**config.mk**
```make
export PLATFORM = asap7
export DESIGN_NAME = fetch_prefetch_queue
export DESIGN_NICKNAME = d
export VERILOG_FILES = /design/src/rtl/fetch_prefetch_queue.sv
export SDC_FILE = /design/constraint.sdc
export NUM_CORES = 1
export LEC_CHECK = 0
export ABC_AREA = 0
export CORE_MARGIN = 1.5
export CORE_UTILIZATION = 57
export CORNER = WC
export DETAILED_ROUTE_END_ITERATION = 12
export DONT_BUFFER_PORTS = 1
export GPL_TIMING_DRIVEN = 0
export PLACE_DENSITY_LB_ADDON = 0.08
export SLEW_MARGIN = 25
export SYNTH_ARGS = -nofsm -noshare
export SYNTH_HDL_FRONTEND = slang
export SYNTH_SLANG_ARGS = --single-unit
```
**constraint.sdc**
```tcl
# times in ps, capacitances in fF
create_clock -name clk -period 570 [get_ports clk]
set_input_delay 85.5 -clock clk [delete_from_list [all_inputs] [get_ports clk]]
set_output_delay 85.5 -clock clk [all_outputs]
set_load 0.5 [all_outputs]
```
**src/rtl/fetch_prefetch_queue.sv**
```systemverilog
// fetch_prefetch_queue
//
// Instruction-fetch unit with a DEPTH-entry prefetch queue. After a redirect
// (fetch_init) it streams sequential reads to memory, with at most one read
// outstanding. Returned words are queued together with their PC. The head
// entry is presented show-ahead. A redirect flushes the queue. A read that is
// still in flight when the redirect arrives is dropped when it returns.
//
// Ports
//   clk              clock, all state on the rising edge
//   reset_n          asynchronous active-low reset
//   sync_reset       synchronous reset, same end state as reset_n
//   fetch_init       one-cycle redirect to start_addr, flushes the queue
//   start_addr       redirect target, sampled with fetch_init
//   fetch_next       pops the head entry when fetch_valid_out is high
//   fetch_valid_out  head entry valid
//   IR_out / PC_out  head instruction / PC, zero when not valid
//   queue_count      number of occupied entries
//   mem_read_done    one-cycle pulse, mem_data valid
//   mem_data         read return data
//   read_mem_enable  registered one-cycle read request pulse
//   read_mem_addr    registered request address, held until the next request
module fetch_prefetch_queue #(
    parameter int PC_BITWIDTH = 32,
    parameter int XLEN        = 32,
    parameter int DEPTH       = 4,   // power of two, at least 2
    parameter int PC_INC      = 4
) (
    input  logic                         clk,
    input  logic                         reset_n,
    input  logic                         sync_reset,
    input  logic                         fetch_init,
    input  logic [PC_BITWIDTH-1:0]       start_addr,
    input  logic                         fetch_next,
    output logic                         fetch_valid_out,
    output logic [XLEN-1:0]              IR_out,
    output logic [PC_BITWIDTH-1:0]       PC_out,
    output logic [$clog2(DEPTH+1)-1:0]   queue_count,
    input  logic                         mem_read_done,
    input  logic [XLEN-1:0]              mem_data,
    output logic                         read_mem_enable,
    output logic [PC_BITWIDTH-1:0]       read_mem_addr
);

    localparam int CW = $clog2(DEPTH+1);
    localparam int PW = $clog2(DEPTH);
    localparam logic [CW-1:0]          DEPTH_C = CW'(DEPTH);
    localparam logic [PC_BITWIDTH-1:0] INC_C   = PC_BITWIDTH'(PC_INC);

    typedef enum logic [1:0] {
        S_IDLE  = 2'd0,
        S_ISSUE = 2'd1,
        S_WAIT  = 2'd2
    } state_e;

    state_e                  state_q, state_d;
    logic [PC_BITWIDTH-1:0]  next_pc_q, next_pc_d;
    logic                    discard_q, discard_d;

    logic [PW-1:0]           rd_ptr_q, rd_ptr_d;
    logic [PW-1:0]           wr_ptr_q, wr_ptr_d;
    logic [CW-1:0]           count_q, count_d;
    logic [PC_BITWIDTH-1:0]  pc_mem_q [DEPTH];
    logic [XLEN-1:0]         ir_mem_q [DEPTH];

    // Registered copy of the head entry so no output depends on an input
    // combinationally.
    logic                    head_vld_q, head_vld_d;
    logic [PC_BITWIDTH-1:0]  head_pc_q, head_pc_d;
    logic [XLEN-1:0]         head_ir_q, head_ir_d;

    logic                    req_en_q, req_en_d;
    logic [PC_BITWIDTH-1:0]  req_addr_q, req_addr_d;

    logic                    push, pop, flush, issue, pop_ok;
    logic [PC_BITWIDTH-1:0]  issue_addr;
    logic [CW-1:0]           cnt_after;

    // ------------------------------------------------------------------
    // Control FSM: issue / wait / flush decisions
    // ------------------------------------------------------------------
    always_comb begin
        state_d    = state_q;
        next_pc_d  = next_pc_q;
        discard_d  = discard_q;
        push       = 1'b0;
        pop        = 1'b0;
        flush      = 1'b0;
        issue      = 1'b0;
        issue_addr = '0;
        cnt_after  = '0;
        pop_ok     = fetch_next && (count_q != '0);

        unique case (state_q)
            S_IDLE: begin
                if (fetch_init) begin
                    flush      = 1'b1;
                    issue      = 1'b1;
                    issue_addr = start_addr;
                    next_pc_d  = start_addr + INC_C;
                    state_d    = S_WAIT;
                end
            end

            S_ISSUE: begin
                if (fetch_init) begin
                    flush      = 1'b1;
                    issue      = 1'b1;
                    issue_addr = start_addr;
                    next_pc_d  = start_addr + INC_C;
                    state_d    = S_WAIT;
                end else begin
                    pop = pop_ok;
                    // Room is judged on the current count; a pop this cycle
                    // frees space that is used on the following edge.
                    if (count_q < DEPTH_C) begin
                        issue      = 1'b1;
                        issue_addr = next_pc_q;
                        next_pc_d  = next_pc_q + INC_C;
                        state_d    = S_WAIT;
                    end
                end
            end

            S_WAIT: begin
                if (fetch_init) begin
                    flush = 1'b1;
                    if (mem_read_done) begin
                        // The returning word belongs to the old stream: drop
                        // it and start the new stream right away.
                        issue      = 1'b1;
                        issue_addr = start_addr;
                        next_pc_d  = start_addr + INC_C;
                        discard_d  = 1'b0;
                    end else begin
                        // A read is still in flight; the target is issued
                        // from S_ISSUE once the stale return is swallowed.
                        discard_d = 1'b1;
                        next_pc_d = start_addr;
                    end
                end else if (mem_read_done && discard_q) begin
                    discard_d = 1'b0;
                    pop       = pop_ok;
                    state_d   = S_ISSUE;
                end else if (mem_read_done) begin
                    push      = 1'b1;
                    pop       = pop_ok;
                    cnt_after = count_q + CW'(1) - CW'(pop);
                    if (cnt_after < DEPTH_C) begin
                        issue      = 1'b1;
                        issue_addr = next_pc_q;
                        next_pc_d  = next_pc_q + INC_C;
                    end else begin
                        state_d = S_ISSUE;
                    end
                end else begin
                    pop = pop_ok;
                end
            end

            default: state_d = S_IDLE;
        endcase

        if (sync_reset) begin
            state_d    = S_IDLE;
            next_pc_d  = '0;
            discard_d  = 1'b0;
            push       = 1'b0;
            pop        = 1'b0;
            flush      = 1'b1;
            issue      = 1'b0;
            issue_addr = '0;
        end
    end

    // ------------------------------------------------------------------
    // Queue pointers, count, next head and request registers
    // ------------------------------------------------------------------
    always_comb begin
        rd_ptr_d = rd_ptr_q;
        wr_ptr_d = wr_ptr_q;
        count_d  = count_q;
        if (flush) begin
            rd_ptr_d = '0;
            wr_ptr_d = '0;
            count_d  = '0;
        end else begin
            if (push) wr_ptr_d = wr_ptr_q + PW'(1);
            if (pop)  rd_ptr_d = rd_ptr_q + PW'(1);
            count_d = count_q + CW'(push) - CW'(pop);
        end

        head_vld_d = (count_d != '0);
        head_pc_d  = '0;
        head_ir_d  = '0;
        if (head_vld_d) begin
            // The new head may be the word being written on this very edge.
            if (push && (wr_ptr_q == rd_ptr_d)) begin
                head_pc_d = req_addr_q;
                head_ir_d = mem_data;
            end else begin
                head_pc_d = pc_mem_q[rd_ptr_d];
                head_ir_d = ir_mem_q[rd_ptr_d];
            end
        end

        req_en_d   = issue;
        req_addr_d = issue ? issue_addr : req_addr_q;
        if (sync_reset) begin
            req_addr_d = '0;
        end
    end

    always_ff @(posedge clk or negedge reset_n) begin
        if (!reset_n) begin
            state_q    <= S_IDLE;
            next_pc_q  <= '0;
            discard_q  <= 1'b0;
            rd_ptr_q   <= '0;
            wr_ptr_q   <= '0;
            count_q    <= '0;
            head_vld_q <= 1'b0;
            head_pc_q  <= '0;
            head_ir_q  <= '0;
            req_en_q   <= 1'b0;
            req_addr_q <= '0;
        end else begin
            state_q    <= state_d;
            next_pc_q  <= next_pc_d;
            discard_q  <= discard_d;
            rd_ptr_q   <= rd_ptr_d;
            wr_ptr_q   <= wr_ptr_d;
            count_q    <= count_d;
            head_vld_q <= head_vld_d;
            head_pc_q  <= head_pc_d;
            head_ir_q  <= head_ir_d;
            req_en_q   <= req_en_d;
            req_addr_q <= req_addr_d;
        end
    end

    // ------------------------------------------------------------------
    // Entry storage: {PC, IR}; the PC is the address of the returning read
    // ------------------------------------------------------------------
    always_ff @(posedge clk or negedge reset_n) begin
        if (!reset_n) begin
            for (int i = 0; i < DEPTH; i++) begin
                pc_mem_q[i] <= '0;
                ir_mem_q[i] <= '0;
            end
        end else if (sync_reset) begin
            for (int i = 0; i < DEPTH; i++) begin
                pc_mem_q[i] <= '0;
                ir_mem_q[i] <= '0;
            end
        end else if (push) begin
            pc_mem_q[wr_ptr_q] <= req_addr_q;
            ir_mem_q[wr_ptr_q] <= mem_data;
        end
    end

    assign fetch_valid_out = head_vld_q;
    assign IR_out          = head_ir_q;
    assign PC_out          = head_pc_q;
    assign queue_count     = count_q;
    assign read_mem_enable = req_en_q;
    assign read_mem_addr   = req_addr_q;

endmodule

```
==> impl_metrics.json, run 1 <==
{
  "cap_violations": 0,
  "hold_violations": 0,
  "die_area_um2": 810.8,
  "syn_area_um2": 369.9,
  "dr.pass1.iters": 4,
  "crit_fanout": 5,
  "rsz0062_at_grt": "true",
  "wl_m3_mm": 4.901,
  "ys_async_sr_fraction": 1.000,
  "drv_slew": 0,
  "dp_hpwl_mm": 6.955,
  "cts_root_buf": "BUFx8",
  "grt_pass1_vias": 24500,
  "cp.required_ps": 699,
  "clk_path_buf_depth": 3,
  "final_area_um2": 422.1,
  "wl_m4_mm": 1.293,
  "finalCritPeriodShare": 1.132,
  "ys_ff_latch": 396,
  "grt_usage": 0.1345,
  "drt_iter0_drc": 772,
  "nets": 3361,
  "synth_area_per_cell_um2": 0.1329,
  "intPower_uw": 736.7,
  "p_leak_uw": 5.393,
  "place_congestion": 0.5849,
  "cp-end-kind": "flip-flop",
  "fill_cells": 3521,
  "timing.fmax_mhz": 1550,
  "synth_cell_types": 33,
  "pwr-share-comb": 0.176,
  "worstPathArrival_ps": 774,
  "row_count": 93,
  "core_area_um2": 638.6,
  "grt-ovfl-total": 0,
  "switching_share": 0.3255,
  "seq_area_frac_synth": 0.4058,
  "clock_power_share": 0.460,
  "ys.flop_type": "DFFASRHQNx1",
  "ys_warn_count": 1,
  "area_delta_synth_final_pct": 14.12,
  "n_antenna_cell": 0,
  "path_clk_slew_ps": 25,
  "multiInputGateArea_um2": 165.7,
  "critical_path_class": "flip-flop to flip-flop",
  "clock-sinks": 396,
  "num_vias": 28290,
  "total_power_uw": 1100,
  "p_seq_frac": 0.364,
  "initial_core_util": 0.5792,
  "drive_above_1_share": 0.3886,
  "cts_tree": "built",
  "placed_cell_area_um2": 396.9,
  "startpoint_type": "flip-flop",
  "power.switching_uw": 358.1,
  "pin_count": 171,
  "final-seq-area_um2": 150.1,
  "grt_max_degree": 158,
  "utilization": 0.6610,
  "fp.dieH_um": 28.47,
  "status": "finished with violations",
  "io_buffers": 0,
  "grt_pass1_wl_mm": 13.82,
  "power_density_mw_per_mm2": 2606,
  "route.detailed.drc": 0,
  "placedCellCount": 3415,
  "stdcell_count": 3542,
  "clk_latency_ps": 139,
  "cts_buffers": 24,
  "ant_nets": 0,
  "wl_per_cell_um": 2.694,
  "hold_slack_ps": 6.316,
  "via_per_inst": 7.987,
  "clock_skew_ps": 14.48,
  "htreeDepth": 1,
  "worst_pin_slew_ps": 200.1,
  "timing.final.ws_setup_ps": -74.99,
  "wirelength_mm": 9.543,
  "ir_drop_v": 0.003208,
  "synth_cells": 2784,
  "fin_crit_ps": 645.0,
  "maxSlewHeadroom": 0.3746,
  "die_w_um": 28.47,
  "hp-class": "input pin to flip-flop",
  "setup_violations": 86,
  "wl_m2_mm": 3.022,
  "violations": "setup timing"
}
-- registers in the layout (all words and copies together) (netlist names), 2 cells and up --
| name | cells |
|---|---|
| ir_mem_q | 128 |
| pc_mem_q | 128 |
| IR_out | 32 |
| PC_out | 32 |
| next_pc_q | 32 |
| read_mem_addr | 32 |
| queue_count | 3 |
| rd_ptr_q | 2 |
| state_q | 2 |
| wr_ptr_q | 2 |
-- metrics by stage --
| step | setup WS [ps] | TNS (ps) |
|---|---|---|
| after floorplan | -38.54 | -1576 |
| after global placement | -142.8 | -12833 |
| after detailed placement | -148.0 | -13724 |
| after CTS | -80.58 | -4566 |
| after global routing | -81.14 | -5345 |
| final | -74.99 | -4108 |
-- cells by family (layout without fill, tap and decap cells) --
group	count (synthesis)	after routing	share of synthesized area
AOI/OAI and AO/OA	682	682	0.2088
xor gates and xnor gates	41	41	0.01778
buffers and inverters	825	954	0.1478
DFF	396	396	0.4058
other	1	396	0.0001182
and+or+nand+nor	839	840	0.2197
-- synth_stat cells (all sizes together), types with 18 or more instances --
cell,instances,share of area
XNOR2,29,0.013
AO32,25,0.0079
OA21,22,0.0061
AND4,157,0.043
OA211,433,0.14
DFFASRHQN,396,0.41
BUF,602,0.12
AND2,31,0.0073
AO221,41,0.016
OR3,89,0.021
AND3,28,0.0066
NAND2,410,0.097
NOR3,65,0.028
INV,223,0.026
AO21,124,0.029
OAI21,18,0.0057
-- power groups by stage --
stage | logic, µW | clock network [µW] | registers, µW
floorplan | 133 | 0 | 408
finish | 194 | 506 | 400
global route | 203 | 530 | 401
global placement | 156 | 0 | 409
detailed placement | 172 | 0 | 409
CTS | 184 | 509 | 400
-- final timing paths --
kind | to | depth (start not counted) | slack, ps | startpoint
hold / removal | IR_out[11]$_DFF_PN0_ | 2 | 6 | mem_data[11]
min in group asynchronous | pc_mem_q[33]$_DFFE_PN0P_ | 4 | 28 | reset_n
setup / recovery | IR_out[28]$_DFF_PN0_ | 11 | -75 | state_q[0]$_DFFE_PN0P_
setup reg to reg | IR_out[28]$_DFF_PN0_ | 11 | -75 | state_q[0]$_DFFE_PN0P_
max in group asynchronous | IR_out[4]$_DFF_PN0_ | 5 | 365 | reset_n
hold reg to reg | next_pc_q[17]$_DFFE_PN0P_ | 1 | 114 | next_pc_q[17]$_DFFE_PN0P_
-- placed cells by master, fill, tap and decap left out, drive strengths merged --
cell       synthesis  final
BUF              602    721
OA211            433    433
NAND2            410    410
DFFASRHQN        396    396
TIEHI              1    396
INV              223    231
AND4             157    157
AO21             124    124
OR3               89     89
NOR3              65     65
AO221             41     41
AND2              31     31
XNOR2             29     29
AND3              28     28
AO32              25     25
OA21              22     22
OAI21             18     18
NOR2              17     18
OR4               14     14
XOR2              12     12
AND5              12     12
OR2               10     10
AOI21              7      7
AO22               5      5
NAND3              3      3
OR5                3      3
AOI211             3      3
OAI22              2      2
CKINVDC            0      2
AO222              1      1
OA22               1      1
-- area by class of cell --
type | count | area share
clock buffer | 34 | 0.02162
inverter | 223 | 0.02321
clock inverter | 10 | 0.003143
timing repair buffer | 129 | 0.03309
multi-input combinational | 1563 | 0.3926
buffer | 558 | 0.1136
sequential | 396 | 0.3556
tap | 233 | 0.01610
tie | 396 | 0.04103
-- critical path, cell delays in order, from the launching register on --
cell	delay, ps
DFFASRHQNx1	88
BUFx6f	33
XNOR2x2	57
OR4x1	77
OR3x1	63
AO21x1	38
AO22x2	63
BUFx12f	43
BUFx12f	34
OR3x1	43
OA211x2	56
BUFx3	28
-- repair_timing --
action / 4_1_cts / 5_1_grt
setup buffers: 32 / 15
pin swaps: 24 / 79
hold buffers: 48 / 16
endpoints found under the hold margin: 259 / 16
setup endpoints to repair: 302 / 307
gates cloned: 0 / 14
-- routing by layer --
layer	vias to the layer above	part of all wire	track usage
M4	254	0.14	0.02801
M6	2	0	0
M1	9994	-	-
M7	-	0.00031	0.0004861
M2	15660	0.32	0.3030
M3	2376	0.51	0.2951
M5	2	0.034	0.02698
No activity file was read; power rests on OpenSTA's default activity.
==> inputs of run 2 (changes only) <==
==> constraint.sdc (replaced) <==
# times in ps, capacitances in fF
create_clock -name clk -period 630 [get_ports clk]
set_input_delay 94.5 -clock clk [delete_from_list [all_inputs] [get_ports clk]]
set_output_delay 94.5 -clock clk [all_outputs]
set_load 0.5 [all_outputs]
==> impl_metrics.json, run 2 (synthesis results as in run 1) <==
{
  "via_per_inst": 7.917,
  "status": "finished with violations",
  "ant_nets": 0,
  "crit_chain": "BUFx6f > XNOR2x2 > OR4x1 > OR4x1 > AND4x1 > AO21x2 > OR3x1 > BUFx6f > BUFx6f > OA211x2 > BUFx3",
  "critPathMaxStageDelay_ps": 88,
  "cts_root_buf": "BUFx8",
  "drive_above_1_share": 0.3827,
  "pwr-share-comb": 0.171,
  "final_common_cell": "BUFx2",
  "pin_count": 171,
  "reg_top3": "ir_mem_q x128, pc_mem_q x128",
  "grt_max_degree": 135,
  "cp.required_ps": 751,
  "route.detailed.drc": 0,
  "maxSlewHeadroom": 0.2887,
  "path_clk_slew_ps": 25,
  "cp.buffers_inverters": 4,
  "startpoint_type": "flip-flop",
  "row_count": 93,
  "power_density_mw_per_mm2": 2395,
  "clk_latency_ps": 141,
  "rsz0062_at_grt": "true",
  "p_leak_uw": 5.209,
  "worstPathArrival_ps": 775,
  "wirelength_mm": 9.453,
  "hp-class": "input pin to flip-flop",
  "drt_iter0_drc": 857,
  "timing.final.ws_setup_ps": -23.71,
  "cts_buffers": 25,
  "crit_top_cell": "BUFx6f",
  "cp-end-kind": "flip-flop",
  "clock-sinks": 396,
  "setup_violations": 47,
  "fill_cells": 3562,
  "critical_path_class": "flip-flop to flip-flop",
  "slowest_stage": "DFFASRHQNx1",
  "crit_fanout": 8,
  "nets": 3343,
  "ir_drop_v": 0.002073,
  "area_delta_synth_final_pct": 12.50,
  "layout_common_cells": "BUFx2 (547), OA211x2 (433), NAND2x1 (410)",
  "grt_pass1_vias": 24260,
  "die_area_um2": 810.8,
  "power.switching_uw": 320.6,
  "place_congestion": 0.5862,
  "dp_hpwl_mm": 6.962,
  "wl_per_cell_um": 2.683,
  "final_area_um2": 416.1,
  "clk_path_buf_depth": 3,
  "wl_m3_mm": 4.831,
  "wl_m2_mm": 2.994,
  "cts_tree": "built",
  "htreeDepth": 1,
  "fp.dieH_um": 28.47,
  "initial_core_util": 0.5792,
  "violations": "setup timing",
  "fin_crit_ps": 653.7,
  "die_w_um": 28.47,
  "placed_cell_area_um2": 395.3,
  "worst_pin_slew_ps": 227.6,
  "crit_family": "simple AND/OR/NAND/NOR gates",
  "wl_m4_mm": 1.313,
  "p_seq_frac": 0.363,
  "cap_violations": 0,
  "utilization": 0.6516,
  "n_antenna_cell": 0,
  "switching_share": 0.3217,
  "grt-ovfl-total": 0,
  "hold_violations": 0,
  "intPower_uw": 670.8,
  "drv_slew": 0,
  "clock_skew_ps": 17.63,
  "timing.fmax_mhz": 1530,
  "dr.pass1.iters": 5,
  "core_area_um2": 638.6,
  "grt_usage": 0.1340,
  "io_buffers": 0,
  "grt_pass1_wl_mm": 13.78,
  "finalCritPeriodShare": 1.038,
  "num_vias": 27890,
  "clock_power_share": 0.466
}
-- run 2: metal layers --
metal / GRT usage / share of wire
M2: 0.3013 / 0.32
M3: 0.2909 / 0.51
M4: 0.03274 / 0.14
M5: 0.02703 / 0.032
M6: 0 / 0.0011
M7: 0 / 0
-- run 2: through the flow --
step	TNS (ps)	hold WS [ps]	setup WS, ps	total power [µW]	std cells
global route	-1139	-0.09888	-28.08	1027	3523
finish	-810.5	6.372	-23.71	996.6	3523
CTS	-619.7	0.1729	-13.41	992.8	3501
floorplan	0	66.25	0.2193	488.5	3179
global placement	-4842	87.20	-84.18	510.3	3412
detailed placement	-5362	68.92	-86.58	523.3	3415
-- run 2: timing repair --
action / in CTS / in global routing
hold buffers: 27 / 29
endpoints found under the setup margin: 177 / 160
hold endpoints to repair: 308 / 43
gates cloned: 3 / 4
setup buffers: 21 / 4
pin swaps: 36 / 43
-- run 2: power groups by stage --
stage / registers, µW / logic (µW) / clock network (µW)
CTS: 362 / 163 / 468
global placement: 370 / 140 / 0
finish: 362 / 170 / 464
detailed placement: 370 / 153 / 0
floorplan: 369 / 120 / 0
global route: 363 / 178 / 487
-- run 2: worst paths after layout --
path | start | end | slack, ps | depth (start not counted)
setup / recovery | state_q[0]$_DFFE_PN0P_ | IR_out[2]$_DFF_PN0_ | -24 | 11
hold / removal | mem_data[1] | ir_mem_q[1]$_DFFE_PN0P_ | 6 | 2
setup reg to reg | state_q[0]$_DFFE_PN0P_ | IR_out[2]$_DFF_PN0_ | -24 | 11
hold reg to reg | next_pc_q[17]$_DFFE_PN0P_ | next_pc_q[17]$_DFFE_PN0P_ | 113 | 1
max in group asynchronous | reset_n | IR_out[5]$_DFF_PN0_ | 299 | 7
min in group asynchronous | reset_n | pc_mem_q[99]$_DFFE_PN0P_ | 8 | 3
-- run 2: final cells by class --
cell class                      instances  area, µm²  share of cell area
Multi-Input combinational cell       1563      165.3              0.3973
Sequential cell                       396      150.1              0.3607
Buffer                                576      46.70              0.1122
Tie cell                              396      17.32             0.04162
Inverter                              223      9.827             0.02361
Timing Repair Buffer                   92      9.608             0.02309
Clock buffer                           35      9.433             0.02267
Tap cell                              233      6.794             0.01633
Clock inverter                          9      1.021            0.002453
==> inputs of run 3 (changes only) <==
--- a/config.mk
+++ b/config.mk
@@ -6,7 +6,7 @@
 export NUM_CORES = 1
 export LEC_CHECK = 0
 export ABC_AREA = 0
-export CORE_MARGIN = 1.5
+export CORE_MARGIN = 1.2
 export CORE_UTILIZATION = 57
 export CORNER = WC
 export DETAILED_ROUTE_END_ITERATION = 12
==> impl_metrics.json, run 3 (synthesis results as in run 1) <==
{
  "status": "finished with violations",
  "violations": "setup timing",
  "grt-ovfl-total": 0,
  "drive_above_1_share": 0.3843,
  "fp.dieH_um": 27.87,
  "use_m3": 0.3089,
  "timing.final.ws_setup_ps": -29.24,
  "critical_path_class": "flip-flop to flip-flop",
  "hold_violations": 0,
  "via_per_inst": 7.898,
  "drt_iter0_drc": 778,
  "clock_skew_ps": 15.75,
  "drv_slew": 0,
  "fill_cells": 3478,
  "hp-class": "input pin to flip-flop",
  "pin_count": 171,
  "clock-sinks": 396,
  "fin_crit_ps": 659.2,
  "timing.fmax_mhz": 1517,
  "worst_pin_slew_ps": 257.9,
  "setup_violations": 56,
  "area_delta_synth_final_pct": 11.76,
  "grt_pass1_wl_mm": 13.85,
  "hold_slack_ps": 4.718,
  "final_area_um2": 413.4,
  "num_vias": 27880,
  "htreeDepth": 1,
  "dp_hpwl_mm": 6.886,
  "initial_core_util": 0.5804,
  "crit_fanout": 10,
  "route.detailed.drc": 0,
  "cp.required_ps": 753,
  "p_leak_uw": 5.084,
  "cts_buffers": 24,
  "grt_pass1_vias": 24710,
  "cts_root_buf": "BUFx8",
  "placed_cell_area_um2": 395.3,
  "crit_chain": "XOR2x2 > BUFx2 > AND5x1 > AO22x1 > XNOR2x2 > AND2x2 > OR3x1 > BUFx6f > BUFx12f > OA211x2 > BUFx3",
  "cp-end-kind": "flip-flop",
  "grt_use_m4": 0.03300,
  "n_antenna_cell": 0,
  "startpoint_type": "flip-flop",
  "crit_family": "simple AND/OR/NAND/NOR gates",
  "final_common_cell": "BUFx2",
  "die_w_um": 27.87,
  "maxSlewHeadroom": 0.1942,
  "clk_latency_ps": 140,
  "row_count": 93,
  "die_area_um2": 777.0,
  "total_power_uw": 981.1,
  "core_area_um2": 637.3,
  "cts_tree": "built",
  "wirelength_mm": 9.338,
  "cap_violations": 0,
  "rsz0062_at_grt": "true",
  "worstPathArrival_ps": 782,
  "nets": 3349,
  "grt_usage": 0.1406,
  "ant_nets": 0,
  "grt_busiest_layer": "M2",
  "io_buffers": 0,
  "finalCritPeriodShare": 1.046,
  "critPathMaxStageDelay_ps": 123,
  "ir_drop_v": 0.002020,
  "slowest_stage": "DFFASRHQNx1",
  "reg_top3": "ir_mem_q x128, pc_mem_q x128",
  "m2_usage": 0.3140,
  "place_congestion": 0.6004,
  "wl_per_cell_um": 2.645,
  "path_clk_slew_ps": 25,
  "dr.pass1.iters": 4,
  "grt_max_degree": 137,
  "power_density_mw_per_mm2": 2373,
  "clk_path_buf_depth": 3,
  "cp.buffers_inverters": 4,
  "layout_common_cells": "BUFx2 (567), OA211x2 (433), NAND2x1 (409)"
}
[run 3: cell types whose count changed in the layout (fill, tap and decap cells not counted), sizes merged]
cell  delta
INV      -3
BUF     +11
NOR2     -1
[run 3: cell type report]
class	count	area [µm²]	area share
plain buffers	590	46.19	0.1117
repair buffers	86	7.800	0.01887
clock buffers	38	9.302	0.02250
well taps	233	6.794	0.01644
inverters	223	9.798	0.02370
flip-flops and latches	396	150.1	0.3631
multi-input cells	1562	165.3	0.3998
clock inverters	6	0.7873	0.001904
tie cells	396	17.32	0.04190
[run 3: final timing paths]
check | startpoint | end | slack [ps] | cells after the start
min in group asynchronous | reset_n | next_pc_q[5]$_DFFE_PN0P_ | 18 | 2
max | state_q[0]$_DFFE_PN0P_ | PC_out[23]$_DFF_PN0_ | -29 | 11
min | mem_data[13] | ir_mem_q[45]$_DFFE_PN0P_ | 5 | 2
max reg2reg | state_q[0]$_DFFE_PN0P_ | PC_out[23]$_DFF_PN0_ | -29 | 11
min reg2reg | next_pc_q[17]$_DFFE_PN0P_ | next_pc_q[17]$_DFFE_PN0P_ | 115 | 1
max in group asynchronous | reset_n | IR_out[6]$_DFF_PN0_ | 306 | 4
[run 3: timing repair]
| item | 4_1_cts | 5_1_grt |
|---|---|---|
| pin swaps | 24 | 17 |
| setup endpoints to repair | 157 | 233 |
| gates resized for setup | 82 | 20 |
| hold buffers | 26 | 33 |
| hold endpoints to repair | 310 | 64 |
| setup buffers | 18 | 4 |
| gates cloned | 2 | 0 |
[run 3: routing by layer]
metal / vias to the layer above / wire, µm
M3: 2348 / 4753
M7: - / 0
M2: 15320 / 2886
M6: 0 / 2
M5: 4 / 322
M1: 9969 / -
M4: 243 / 1373
[run 3: metrics by stage]
step           worst slack, ps    util  cells  setup TNS (ps)
4_1_cts                 -24.82  0.6438   3495          -943.5
3_3_place_gp            -83.45  0.6182   3412           -4840
2_1_floorplan           0.2193       -   3179               0
3_5_place_dp            -87.37  0.6203   3415           -5080
5_1_grt                 -33.81  0.6487   3530           -1661
6_report                -29.24  0.6487   3530           -1190
[run 3: power by group]
group	total (µW)	internal [µW]	switching (µW)
Sequential	362	350	11.5
Combinational	168	66.6	97.4
Clock	451	243	207
